[src/rtl/uart_pkg.sv]
// Shared definitions for the UART receiver: receiver FSM state encoding and
// the oversampling ratio used by both the receiver and the baud-rate generator.
// Optional build macro: UART_RX_PARITY_EN adds the PARITY state.
package uart_pkg;

  // Ticks per bit period delivered by the baud-rate generator.
  localparam int OVERSAMPLE = 16;

`ifdef UART_RX_PARITY_EN
  typedef enum logic [2:0] {
    S_IDLE   = 3'd0,
    S_START  = 3'd1,
    S_DATA   = 3'd2,
    S_PARITY = 3'd3,
    S_STOP   = 3'd4
  } rx_state_e;
`else
  typedef enum logic [1:0] {
    S_IDLE  = 2'd0,
    S_START = 2'd1,
    S_DATA  = 2'd2,
    S_STOP  = 2'd3
  } rx_state_e;
`endif

endpackage : uart_pkg

[src/rtl/sync_2ff.sv]
// Two-flop synchronizer for a single asynchronous bit. Both flops reset to
// RESET_VAL so the synchronized output is defined from the first clock.
module sync_2ff #(
  parameter logic RESET_VAL = 1'b1
) (
  input  logic clk_i,
  input  logic rst_ni,
  input  logic d_i,
  output logic q_o
);

  logic meta_q;
  logic sync_q;

  // Shift the asynchronous input through two flops.
  always_ff @(posedge clk_i) begin
    if (!rst_ni) begin
      meta_q <= RESET_VAL;
      sync_q <= RESET_VAL;
    end else begin
      meta_q <= d_i;
      sync_q <= meta_q;
    end
  end

  assign q_o = sync_q;

endmodule : sync_2ff

[src/rtl/uart_rx.sv]
// UART receiver with 16x oversampling: detects the start bit, samples each
// data bit at its centre, checks the stop bit and reports the word with a
// one-cycle o_rx_done pulse.
// Optional build macro: UART_RX_PARITY_EN adds an even-parity bit after the
// data bits and the o_parity_err output.
module uart_rx
  import uart_pkg::*;
#(
  parameter int DBIT    = 8,
  parameter int SB_TICK = 16
) (
  input  logic            i_clk,
  input  logic            i_reset_n,
  input  logic            i_tick,
  input  logic            i_rx,
  output logic [DBIT-1:0] o_dout,
  output logic            o_rx_done,
  output logic            o_frame_err
`ifdef UART_RX_PARITY_EN
  ,
  output logic            o_parity_err
`endif
);

  // Bit counter spans 0..DBIT-1; the tick counter is 4 bits unless a longer
  // stop period (1.5 or 2 stop bits) needs more range to avoid wrapping.
  localparam int NW = (DBIT > 1) ? $clog2(DBIT) : 1;
  localparam int SW = ($clog2(SB_TICK) > 4) ? $clog2(SB_TICK) : 4;

  localparam logic [SW-1:0] S_MID  = SW'(OVERSAMPLE / 2 - 1);
  localparam logic [SW-1:0] S_LAST = SW'(OVERSAMPLE - 1);
  localparam logic [SW-1:0] S_STOP_LAST = SW'(SB_TICK - 1);
  localparam logic [NW-1:0] N_LAST = NW'(DBIT - 1);

  rx_state_e       state_q, state_d;
  logic [SW-1:0]   s_q, s_d;
  logic [NW-1:0]   n_q, n_d;
  logic [DBIT-1:0] b_q, b_d;
  logic [DBIT-1:0] dout_q, dout_d;
  logic            done_q, done_d;
  logic            ferr_q, ferr_d;
  logic            rx_s;

`ifdef UART_RX_PARITY_EN
  logic            pbit_q, pbit_d;
  logic            perr_q, perr_d;

  // Even parity over the data word: 1 when the word holds an odd number of ones.
  function automatic logic data_parity(input logic [DBIT-1:0] v);
    return ^v;
  endfunction
`endif

  sync_2ff #(
    .RESET_VAL(1'b1)
  ) u_sync_rx (
    .clk_i (i_clk),
    .rst_ni(i_reset_n),
    .d_i   (i_rx),
    .q_o   (rx_s)
  );

  // Next-state and datapath decisions; counters only move on ticks, while
  // entering a new state always clears the tick counter.
  always_comb begin
    state_d = state_q;
    s_d     = s_q;
    n_d     = n_q;
    b_d     = b_q;
    dout_d  = dout_q;
    done_d  = 1'b0;
    ferr_d  = ferr_q;
`ifdef UART_RX_PARITY_EN
    pbit_d  = pbit_q;
    perr_d  = perr_q;
`endif
    case (state_q)
      S_IDLE: begin
        if (!rx_s) begin
          state_d = S_START;
          s_d     = '0;
        end else begin
          state_d = S_IDLE;
        end
      end
      S_START: begin
        if (i_tick) begin
          if (s_q == S_MID) begin
            s_d = '0;
            if (!rx_s) begin
              state_d = S_DATA;
              n_d     = '0;
            end else begin
              // Line went back high before mid start bit: a glitch.
              state_d = S_IDLE;
            end
          end else begin
            s_d = s_q + SW'(1);
          end
        end else begin
          s_d = s_q;
        end
      end
      S_DATA: begin
        if (i_tick) begin
          if (s_q == S_LAST) begin
            s_d = '0;
            b_d = {rx_s, b_q[DBIT-1:1]};
            if (n_q == N_LAST) begin
`ifdef UART_RX_PARITY_EN
              state_d = S_PARITY;
`else
              state_d = S_STOP;
`endif
            end else begin
              n_d = n_q + NW'(1);
            end
          end else begin
            s_d = s_q + SW'(1);
          end
        end else begin
          s_d = s_q;
        end
      end
`ifdef UART_RX_PARITY_EN
      S_PARITY: begin
        if (i_tick) begin
          if (s_q == S_LAST) begin
            s_d     = '0;
            pbit_d  = rx_s ^ data_parity(b_q);
            state_d = S_STOP;
          end else begin
            s_d = s_q + SW'(1);
          end
        end else begin
          s_d = s_q;
        end
      end
`endif
      S_STOP: begin
        if (i_tick) begin
          if (s_q == S_STOP_LAST) begin
            s_d     = '0;
            state_d = S_IDLE;
            done_d  = 1'b1;
            dout_d  = b_q;
            ferr_d  = ~rx_s;
`ifdef UART_RX_PARITY_EN
            perr_d  = pbit_q;
`endif
          end else begin
            s_d = s_q + SW'(1);
          end
        end else begin
          s_d = s_q;
        end
      end
      default: begin
        state_d = S_IDLE;
        s_d     = '0;
        n_d     = '0;
      end
    endcase
  end

  // State and datapath registers with synchronous active-low reset.
  always_ff @(posedge i_clk) begin
    if (!i_reset_n) begin
      state_q <= S_IDLE;
      s_q     <= '0;
      n_q     <= '0;
      b_q     <= '0;
      dout_q  <= '0;
      done_q  <= 1'b0;
      ferr_q  <= 1'b0;
`ifdef UART_RX_PARITY_EN
      pbit_q  <= 1'b0;
      perr_q  <= 1'b0;
`endif
    end else begin
      state_q <= state_d;
      s_q     <= s_d;
      n_q     <= n_d;
      b_q     <= b_d;
      dout_q  <= dout_d;
      done_q  <= done_d;
      ferr_q  <= ferr_d;
`ifdef UART_RX_PARITY_EN
      pbit_q  <= pbit_d;
      perr_q  <= perr_d;
`endif
    end
  end

  assign o_dout      = dout_q;
  assign o_rx_done   = done_q;
  assign o_frame_err = ferr_q;
`ifdef UART_RX_PARITY_EN
  assign o_parity_err = perr_q;
`endif

endmodule : uart_rx

[config.mk]
export PLATFORM = asap7
export DESIGN_NAME = uart_rx
export DESIGN_NICKNAME = d
export VERILOG_FILES = /design/src/rtl/uart_pkg.sv /design/src/rtl/sync_2ff.sv /design/src/rtl/uart_rx.sv
export SDC_FILE = /design/constraint.sdc
export NUM_CORES = 1
export LEC_CHECK = 0
export BUFFER_PORTS_ARGS = -buffer_cell BUFx4_ASAP7_75t_R
export CAP_MARGIN = 20
export CORE_ASPECT_RATIO = 0.9
export CORE_MARGIN = 1.2
export CORE_UTILIZATION = 58
export CORNER = BC
export CTS_CLUSTER_SIZE = 40
export DETAILED_ROUTE_END_ITERATION = 7
export PLACE_DENSITY = 0.81
export SYNTH_ARGS = -nofsm -noshare
export SYNTH_HDL_FRONTEND = slang
export SYNTH_SLANG_ARGS = --single-unit
[constraint.sdc]
# times in ps, capacitances in fF
create_clock -name i_clk -period 270 [get_ports i_clk]
set_clock_uncertainty 20 [all_clocks]
set_input_delay 54 -clock i_clk [delete_from_list [all_inputs] [get_ports i_clk]]
set_output_delay 54 -clock i_clk [all_outputs]
set_load 0.5 [all_outputs]
==> results of run 1 <==
layer usage:
| metal | wire (um) | track usage (%) | vias up |
|---|---|---|---|
| M1 | - | - | 534 |
| M5 | 8 | 1.99 | 0 |
| M7 | 0 | 0 | - |
| M3 | 134 | 10.2 | 57 |
| M6 | 0 | 0 | 0 |
| M4 | 22 | 2.36 | 13 |
| M2 | 127 | 13.2 | 641 |
per-stage QoR:
step	setup slack (ps)	util [%]	total power, mW
2_1_floorplan	70.0	-	0.183
3_3_place_gp	49.7	67.8	0.185
3_5_place_dp	44.2	67.8	0.185
4_1_cts	47.6	70.7	0.316
5_1_grt	42.1	70.7	0.321
6_report	45.9	70.7	0.315
registers in the layout (all words and copies together), names as in the netlist:
register	flops
u_sync_rx.q_o	1
b_q	8
state_q	2
s_q	4
o_frame_err	1
n_q	3
o_dout	8
u_sync_rx.meta_q	1
o_rx_done	1
final cells by class:
class / instances / area (um^2) / area share [%]
multi-input cells: 87 / 8.85 / 40.0
flip-flops and latches: 29 / 8.46 / 38.2
repair buffers: 16 / 1.59 / 7.18
inverters: 28 / 1.22 / 5.53
well taps: 38 / 1.11 / 5.01
clock buffers: 8 / 0.904 / 4.08
kinds of logic (layout without fill, tap and decap cells):
kind of cell | after synthesis | after routing | share of synthesized area (%)
simple gates | 52 | 52 | 24.2
buf+inv | 38 | 52 | 12.6
compound gates | 33 | 33 | 18.9
flops | 29 | 29 | 42.7
xor+xnor | 2 | 2 | 1.69
critical path, cell delays in order (launching register included):
cell and delay [ps]:
DFFHQNx1_ASAP7_75t_R 55, OR4x1_ASAP7_75t_R 36, OR4x1_ASAP7_75t_R 64, NAND2x1_ASAP7_75t_R 19, OA211x2_ASAP7_75t_R 22
final timing paths:
kind	from	to	slack [ps]	depth (start not counted)
worst max-delay path	s_q[0]	b_q[2]	46	4
worst min-delay path	u_sync_rx.meta_q	u_sync_rx.q_o	11	1
worst max register to register	s_q[0]	b_q[2]	46	4
worst min register to register	u_sync_rx.meta_q	u_sync_rx.q_o	11	1
report_power, final:
group / switching, mW / internal (mW) / total, mW
clock: 0.0571 / 0.0792 / 0.136
sequential: 0.00130 / 0.162 / 0.163
combinational: 0.00881 / 0.00620 / 0.0150
cells in the final DEF, fill, tap and decap left out:
cell / count
NOR3x1_ASAP7_75t_R: 1
BUFx12_ASAP7_75t_R: 2
AO32x1_ASAP7_75t_R: 1
AND2x2_ASAP7_75t_R: 2
AND4x1_ASAP7_75t_R: 2
OR3x1_ASAP7_75t_R: 3
OAI21x1_ASAP7_75t_R: 4
OA21x2_ASAP7_75t_R: 4
OR4x1_ASAP7_75t_R: 4
BUFx4_ASAP7_75t_R: 13
AO21x1_ASAP7_75t_R: 2
DFFHQNx1_ASAP7_75t_R: 29
AND3x1_ASAP7_75t_R: 7
XOR2x1_ASAP7_75t_R: 1
BUFx3_ASAP7_75t_R: 3
AND5x1_ASAP7_75t_R: 1
INVx1_ASAP7_75t_R: 28
OR3x2_ASAP7_75t_R: 1
AOI21x1_ASAP7_75t_R: 1
BUFx2_ASAP7_75t_R: 6
NAND2x1_ASAP7_75t_R: 23
OA211x2_ASAP7_75t_R: 21
XOR2x2_ASAP7_75t_R: 1
OR5x1_ASAP7_75t_R: 1
NOR2x1_ASAP7_75t_R: 6
OR2x2_ASAP7_75t_R: 1
==> metrics.txt, run 1 <==
outcome=finished, final reports clean; via count of the first global-routing pass=1130; CTS-repair resized insts=0; post-synthesis instance total=154; Root Buffer=BUFx2_ASAP7_75t_R; final weighted congestion in routability-driven placement=0.500; Seq cells post-synth=29; Die Outline Area=68.0 um^2; worst setup path class=reg -> reg; worst-case headroom to the max-slew limit=70.9%; library cell with the largest summed area after synthesis=DFFHQNx1_ASAP7_75t_R; H-Tree Level Count=2; list of most frequent post-synthesis cells=29 x DFFHQNx1_ASAP7_75t_R, 28 x INVx1_ASAP7_75t_R, 23 x NAND2x1_ASAP7_75t_R; Fin. Hold Viols=0; Max Clock Freq=4460 MHz; number of buffer cells added on primary ports=13; sequential share of the synthesized area=42.7%; DRT iter0 DRCs=55; detailed-route wire length per cell=1.42 um; unrepaired setup endpoints after global routing=no; count of vias placed by the detailed router=1245; chip width=8.56 um; post-synth top area share=42.7%; largest net degree at the start of global routing=27; critical path capture point type=register; fraction of final layout cells sized beyond drive strength 1=32.1%; overflow left after global routing=0; number of search-and-repair iterations in the first detailed-routing pass=3; setup TNS after final layout=0 ps; number of hold buffers added after CTS=0; mean number of vias per cell=6.04; Placement Cell Area=21.2 um^2; clock slew at the register clock pins of the worst setup and hold paths=20 ps; leakage power total=14.2 nW; final net count=171; highest net fanout along the worst path=16; crit path time final=224 ps; Cell Rows=19; Sinks on Clock Net=29; synthesis-to-layout area growth=11.8%; library cells used by synthesis=27; setup fix buffers added after clock tree synthesis=0; Skew-Pair Late Insertion Delay=36 ps; detailed placer's ending HPWL=215 um; vertical die dimension=7.94 um; overall global routing resource usage=5.67%; PwrDens=14200 nW/um^2; DRT antenna net count=0; most common cell in the synthesized netlist=DFFHQNx1_ASAP7_75t_R; number of fill cells in the layout=154; post-layout instance area=22.1 um^2; top cells by area in the synthesized netlist=DFFHQNx1_ASAP7_75t_R 43%, OA211x2_ASAP7_75t_R 12%, NAND2x1_ASAP7_75t_R 10%, INVx1_ASAP7_75t_R 6.2%, AND3x1_ASAP7_75t_R 3.1%; fraction of registers with async set or reset after synthesis=0%; initial core utilization=63.3%; non-filler instance count after layout=206; final routed wirelength across all metal layers=293 um; highest ir drop seen on vdd=0.00355 V; maximum root-to-sink buffer count=2; worst hold-check path type=reg -> reg; maximum capacitance violations=0; required time of the critical path=279 ps; CTS tree=built; most instantiated flip-flop cell in the synthesis netlist=DFFHQNx1_ASAP7_75t_R; post-synth design cell area=19.8 um^2; Setup crit start kind=register; final worst path period share=83.0%; Slew @ Worst Pin=93.2 ps; final setup violation count=0; number of primary I/O pins=14; total clock buffers created by CTS=5; net count after synthesis=158; diode count=0; number of design rule violations left after detail routing=0; worst hold slack=10.7 ps; first-pass GRT wire length=493 um; placed instance count=198; synth warn=1; arrival time at the worst endpoint=233 ps; max-slew violation count=0; core area=31.3 um^2; Avg Synthesized Cell Area=0.129 um^2
Power figures use the tool's default switching activity.
==> run 2, diff against run 1 <==
==> constraint.sdc (replaced) <==
# times in ps, capacitances in fF
create_clock -name i_clk -period 230 [get_ports i_clk]
set_clock_uncertainty 20 [all_clocks]
set_input_delay 46 -clock i_clk [delete_from_list [all_inputs] [get_ports i_clk]]
set_output_delay 46 -clock i_clk [all_outputs]
set_load 0.5 [all_outputs]
==> metrics.txt, run 2 (same netlist as run 1, synthesis figures left out) <==
outcome=finished, final reports clean (unchanged); CTS tree=built (unchanged); DRT iter0 DRCs=20 (was 55); worst-path cell with the longest stage delay=DFFHQNx1_ASAP7_75t_R (was OR4x1_ASAP7_75t_R); final setup violation count=0 (unchanged); first-pass GRT wire length=516 um (was 493 um); placed instance count=200 (was 198); Max Clock Freq=4910 MHz (was 4460 MHz); max-slew violation count=0 (unchanged); vertical die dimension=7.94 um (unchanged); Worst Reg-to-Reg Cells=5 (was 4); number of fill cells in the layout=162 (was 154); setup fix buffers added after clock tree synthesis=0 (unchanged); cell count of the worst hold path=2 (was 1); chip width=8.56 um (unchanged); end point of the worst hold path=u_sync_rx.meta_q (was u_sync_rx.q_o); Fin. Hold Viols=0 (unchanged); final worst path period share=88.6% (was 83.0%); cell-by-cell listing of the critical path=OR4x1 > OR4x1 > BUFx3 > NAND2x1 > OA211x2 (was OR4x1 > OR4x1 > NAND2x1 > OA211x2); overflow left after global routing=0 (unchanged); top library cells by usage in the layout, fill and taps aside=29 x DFFHQNx1_ASAP7_75t_R, 28 x INVx1_ASAP7_75t_R, 23 x NAND2x1_ASAP7_75t_R (unchanged); largest net degree at the start of global routing=27 (unchanged); non-filler instance count after layout=207 (was 206); number of hold buffers added after CTS=0 (unchanged); CTS-repair resized insts=0 (unchanged); crit path time final=204 ps (was 224 ps); highest ir drop seen on vdd=0.00387 V (was 0.00355 V); required time of the critical path=239 ps (was 279 ps); core utilization of the finished layout=70.5% (was 70.7%); via count of the first global-routing pass=1222 (was 1130); highest net fanout along the worst path=19 (was 16); arrival time at the worst endpoint=213 ps (was 233 ps); FF-to-FF setup slack=26 ps (was 46 ps); Slowest Stage Delay on Critical Path=50 ps (was 64 ps); fraction of final layout cells sized beyond drive strength 1=32.5% (was 32.1%); final net count=173 (was 171); synthesis-to-layout area growth=11.5% (was 11.8%); worst setup path class=reg -> reg (unchanged); Slew @ Worst Pin=46.7 ps (was 93.2 ps); mean number of vias per cell=6.22 (was 6.04); Root Buffer=BUFx2_ASAP7_75t_R (unchanged); overall global routing resource usage=5.87% (was 5.67%); critical path capture point type=register (unchanged); endpoint of the lowest-slack register-to-register path=o_frame_err (was b_q[2]); total clock buffers created by CTS=5 (unchanged); Setup crit start kind=register (unchanged); total power after layout=337 uW (was 315 uW); setup TNS after final layout=0 ps (unchanged); clock slew at the register clock pins of the worst setup and hold paths=20 ps (about the same); worst-case headroom to the max-slew limit=85.4% (was 70.9%); unrepaired setup endpoints after global routing=no (unchanged); PwrDens=15300 nW/um^2 (was 14200 nW/um^2); initial core utilization=63.3% (unchanged); Die Outline Area=68.0 um^2 (unchanged); core area=31.3 um^2 (unchanged); leakage power total=14.3 nW (was 14.2 nW); diode count=0 (unchanged); area taken by flip-flops and latches=8.46 um^2 (unchanged); H-Tree Level Count=2 (unchanged); number of design rule violations left after detail routing=0 (unchanged); DRT antenna net count=0 (unchanged); Crit path top cell by count=OR4x1_ASAP7_75t_R (unchanged); maximum root-to-sink buffer count=2 (unchanged); most common cell after layout, fill and taps aside=DFFHQNx1_ASAP7_75t_R (unchanged); Sinks on Clock Net=29 (unchanged); Skew-Pair Late Insertion Delay=37 ps (was 36 ps); worst hold-check path type=in -> reg (was reg -> reg); final weighted congestion in routability-driven placement=0.500 (about the same); number of primary I/O pins=14 (unchanged); final routed wirelength across all metal layers=297 um (was 293 um); detailed-route wire length per cell=1.43 um (was 1.42 um); number of buffer cells added on primary ports=13 (unchanged); Multi-input gate area=8.85 um^2 (unchanged); detailed placer's ending HPWL=213 um (was 215 um); startpoint of the lowest-slack register-to-register path=s_q[1] (was s_q[0]); Cell Rows=19 (unchanged); number of search-and-repair iterations in the first detailed-routing pass=2 (was 3); count of vias placed by the detailed router=1288 (was 1245); worst hold slack=6.93 ps (was 10.7 ps); Hold Crit Start=i_rx (was u_sync_rx.meta_q); maximum capacitance violations=0 (unchanged)
## run 2: changes by cell type in the layout (fill, tap and decap cells not counted)
cell / previous run / this run
BUFx12_ASAP7_75t_R: 2 / 1
INVx3_ASAP7_75t_R: 0 / 1
BUFx2_ASAP7_75t_R: 6 / 5
BUFx3_ASAP7_75t_R: 3 / 5
## run 2: per-layer routing
metal	GRT usage, %	vias up	wire length [um]
M7	0	-	0
M6	0	0	0
M5	1.86	0	6
M4	2.65	13	28
M3	11.0	60	142
M2	13.1	678	119
M1	-	537	-
## run 2: worst max path at each step
stage                     startpoint           to  slack [ps]  cells after the start
after floorplan               s_q[0]       b_q[2]          30                      7
after global placement        s_q[2]    o_dout[3]          31                      5
after detailed placement      s_q[1]    o_dout[3]          28                      5
after CTS                     s_q[1]  o_frame_err          30                      5
after global routing          s_q[2]  o_frame_err          20                      5
final                         s_q[1]  o_frame_err          26                      5
## run 2: metrics by stage
step	setup slack (ps)	cell area, um^2
floorplan	30.0	19.8
global placement	30.5	21.4
finish	26.3	22.1
CTS	30.4	22.1
global route	19.9	22.1
detailed placement	27.8	21.4
## run 2: layout make-up
| type | instances | area share (%) |
|---|---|---|
| Clock buffer | 6 | 2.71 |
| Clock inverter | 1 | 0.330 |
| Inverter | 28 | 5.55 |
| Multi-Input combinational cell | 87 | 40.1 |
| Sequential cell | 29 | 38.3 |
| Tap cell | 38 | 5.02 |
| Timing Repair Buffer | 18 | 7.99 |
## run 2: where the power goes
| part | total (mW) | internal [mW] | switching [mW] |
|---|---|---|---|
| clock | 0.127 | 0.0607 | 0.0663 |
| combinational | 0.0182 | 0.00759 | 0.0106 |
| sequential | 0.192 | 0.190 | 0.00140 |
## run 2: worst max-delay path, delay by kind of cell, from the launching register on
kind	cells	cell delay, ps
AOI/OAI and AO/OA	1	21
buffers and inverters	1	25
DFF	1	50
and+or+nand+nor	3	75
==> run 3, diff against run 2 <==
--- a/config.mk
+++ b/config.mk
@@ -5,11 +5,12 @@
 export SDC_FILE = /design/constraint.sdc
 export NUM_CORES = 1
 export LEC_CHECK = 0
+export ABC_AREA = 1
 export BUFFER_PORTS_ARGS = -buffer_cell BUFx4_ASAP7_75t_R
 export CAP_MARGIN = 20
 export CORE_ASPECT_RATIO = 0.9
 export CORE_MARGIN = 1.2
-export CORE_UTILIZATION = 58
+export CORE_UTILIZATION = 59
 export CORNER = BC
 export CTS_CLUSTER_SIZE = 40
 export DETAILED_ROUTE_END_ITERATION = 7
==> metrics.txt, run 3 <==
max-slew violation count=0 (unchanged); Seq cells post-synth=29 (unchanged); diode count=0 (unchanged); sequential share of the synthesized area=35.9% (was 42.7%); via count of the first global-routing pass=1487 (was 1222); Slew @ Worst Pin=59.2 ps (was 46.7 ps); highest ir drop seen on vdd=0.00390 V (was 0.00387 V); DRT antenna net count=0 (unchanged); top library cells by usage in the layout, fill and taps aside=29 x DFFHQNx1_ASAP7_75t_R, 25 x INVx1_ASAP7_75t_R, 24 x AOI21x1_ASAP7_75t_R (was 29 x DFFHQNx1_ASAP7_75t_R, 28 x INVx1_ASAP7_75t_R, 23 x NAND2x1_ASAP7_75t_R); total length of routed M4 wires=26 um (was 28 um); number of design rule violations left after detail routing=0 (unchanged); highest net fanout along the worst path=9 (was 19); share of total power consumed by net switching=22.7% (was 23.2%); number of buffer cells added on primary ports=13 (unchanged); share of power burned in the clock network=42.6% (was 37.7%); number of primary I/O pins=14 (unchanged); worst hold slack=5.36 ps (was 6.93 ps); count of vias placed by the detailed router=1499 (was 1288); chip width=9.06 um (was 8.56 um); worst-case headroom to the max-slew limit=81.5% (was 85.4%); most common cell in the synthesized netlist=DFFHQNx1_ASAP7_75t_R (unchanged); fraction of final layout cells sized beyond drive strength 1=25.1% (was 32.5%); final weighted congestion in routability-driven placement=0.517 (was 0.500); fraction of registers with async set or reset after synthesis=0% (unchanged); final routed wirelength across all metal layers=360 um (was 297 um); number of hold buffers added after CTS=0 (unchanged); mean number of vias per cell=6.12 (was 6.22); number of fill cells in the layout=209 (was 162); post-synth top area share=35.9% (was 42.7%); Buf+Inv Stages, Crit Path=2 (was 1); relative contribution of sequential cells to total power=50.9% (was 56.9%); Avg Synthesized Cell Area=0.129 um^2 (about the same); unrepaired setup endpoints after global routing=no (unchanged); Root Buffer=BUFx2_ASAP7_75t_R (unchanged); CTS tree=built (unchanged); Die Outline Area=76.1 um^2 (was 68.0 um^2); sum of M3 wire segment lengths after detailed routing=178 um (was 142 um); placed instance count=237 (was 200); internal power of the cells=291 uW (was 259 uW); clock slew at the register clock pins of the worst setup and hold paths=20 ps (about the same); Crit path top cell by count=AOI21x1_ASAP7_75t_R (was OR4x1_ASAP7_75t_R); most instantiated flip-flop cell in the synthesis netlist=DFFHQNx1_ASAP7_75t_R (unchanged); top cells by area in the synthesized netlist=DFFHQNx1_ASAP7_75t_R 36%, AOI21x1_ASAP7_75t_R 12%, OAI21x1_ASAP7_75t_R 10%, NOR2x1_ASAP7_75t_R 6.3%, INVx1_ASAP7_75t_R 4.6% (was DFFHQNx1_ASAP7_75t_R 43%, OA211x2_ASAP7_75t_R 12%, NAND2x1_ASAP7_75t_R 10%, INVx1_ASAP7_75t_R 6.2%, AND3x1_ASAP7_75t_R 3.1%); library cells used by synthesis=26 (was 27); setup TNS after final layout=0 ps (unchanged); post-synthesis instance total=183 (was 154); Slowest Stage Delay on Critical Path=61 ps (was 50 ps); detailed-route wire length per cell=1.47 um (was 1.43 um); crit path time final=206 ps (was 204 ps); library cell with the largest summed area after synthesis=DFFHQNx1_ASAP7_75t_R (unchanged); overall global routing resource usage=6.62% (was 5.87%); initial core utilization=63.1% (was 63.3%); final worst path period share=89.6% (was 88.6%); setup fix buffers added after clock tree synthesis=0 (unchanged); core utilization of the finished layout=71.5% (was 70.5%); Setup crit start kind=register (unchanged); overflow left after global routing=0 (unchanged); required time of the critical path=239 ps (about the same); wire length on M2=142 um (was 119 um); number of search-and-repair iterations in the first detailed-routing pass=2 (unchanged); non-filler instance count after layout=245 (was 207); most common cell after layout, fill and taps aside=DFFHQNx1_ASAP7_75t_R (unchanged); worst setup path class=reg -> reg (unchanged); worst hold-check path type=in -> reg (unchanged); largest net degree at the start of global routing=15 (was 27); Sinks on Clock Net=29 (unchanged); DRT iter0 DRCs=19 (was 20); worst-path cell with the longest stage delay=DFFHQNx1_ASAP7_75t_R (unchanged); outcome=finished, final reports clean (unchanged); total clock buffers created by CTS=5 (unchanged); CTS-repair resized insts=0 (unchanged); synthesis-to-layout area growth=13.4% (was 11.5%); Top delay family on crit path=flip-flops (was simple AND/OR/NAND/NOR gates); list of most frequent post-synthesis cells=29 x DFFHQNx1_ASAP7_75t_R, 25 x INVx1_ASAP7_75t_R, 24 x AOI21x1_ASAP7_75t_R (was 29 x DFFHQNx1_ASAP7_75t_R, 28 x INVx1_ASAP7_75t_R, 23 x NAND2x1_ASAP7_75t_R); net count after synthesis=187 (was 158); arrival time at the worst endpoint=215 ps (was 213 ps); total power after layout=377 uW (was 337 uW); Skew-Pair Late Insertion Delay=37 ps (about the same); core area=37.4 um^2 (was 31.3 um^2); part of the total power dissipated in combinational logic=6.4% (was 5.4%); synth warn=1 (unchanged); final net count=206 (was 173); post-synth design cell area=23.6 um^2 (was 19.8 um^2); cell-by-cell listing of the critical path=INVx4 > NOR2x2 > INVx3 > AOI21x1 > NOR2x1 > NAND3x1 > AOI21x1 (was OR4x1 > OR4x1 > BUFx3 > NAND2x1 > OA211x2); detailed placer's ending HPWL=280 um (was 213 um); first-pass GRT wire length=629 um (was 516 um); vertical die dimension=8.40 um (was 7.94 um); H-Tree Level Count=2 (unchanged); PwrDens=14100 nW/um^2 (was 15300 nW/um^2); Max Clock Freq=4850 MHz (was 4910 MHz); Fin. Hold Viols=0 (unchanged); final setup violation count=0 (unchanged); critical path capture point type=register (unchanged); maximum capacitance violations=0 (unchanged); leakage power total=16.2 nW (was 14.3 nW); net switching power figure=85.7 uW (was 78.3 uW); maximum root-to-sink buffer count=2 (unchanged); Cell Rows=21 (was 19)
-- run 3: metal layers --
layer / share of wire, % / track usage (%)
M6: 0 / 0
M5: 3.6 / 2.76
M7: 0 / 0
M2: 39 / 14.2
M4: 7.2 / 2.43
M3: 49 / 13.0
-- run 3: cell families after synthesis --
group,Yosys count,synth area share [%]
xor+xnor,1,0.681
compound gates,53,25.7
simple gates,63,28.0
buf+inv,37,9.78
flops,29,35.9
-- run 3: power groups by stage --
stage | combinational (mW) | sequential (mW) | clock, mW
2_1_floorplan | 0.0223 | 0.198 | 0
3_3_place_gp | 0.0240 | 0.199 | 0
3_5_place_dp | 0.0243 | 0.200 | 0
4_1_cts | 0.0244 | 0.192 | 0.161
5_1_grt | 0.0254 | 0.192 | 0.169
6_report | 0.0242 | 0.192 | 0.161
-- run 3: cell type report --
type | instances | area (um^2) | share of cell area [%]
multi-input cells | 117 | 12.8 | 47.9
flip-flops and latches | 29 | 8.46 | 31.6
repair buffers | 20 | 1.94 | 7.26
inverters | 29 | 1.40 | 5.24
well taps | 42 | 1.22 | 4.58
clock buffers | 8 | 0.904 | 3.38
-- run 3: path summary, 6_finish.rpt --
path / from / end / slack (ps) / cells past startpoint
setup / recovery: state_q[0] / n_q[2] / 24 / 7
hold / removal: i_reset_n / u_sync_rx.q_o / 5 / 2
setup reg to reg: state_q[0] / n_q[2] / 24 / 7
hold reg to reg: u_sync_rx.meta_q / u_sync_rx.q_o / 10 / 1
-- run 3: through the flow --
| stage | setup slack (ps) | instance area, um^2 |
|---|---|---|
| 6_report | 23.9 | 26.7 |
| 5_1_grt | 15.6 | 26.7 |
| 4_1_cts | 24.0 | 26.7 |
| 3_5_place_dp | 17.9 | 25.8 |
| 3_3_place_gp | 26.1 | 25.8 |
| 2_1_floorplan | 27.1 | 23.6 |
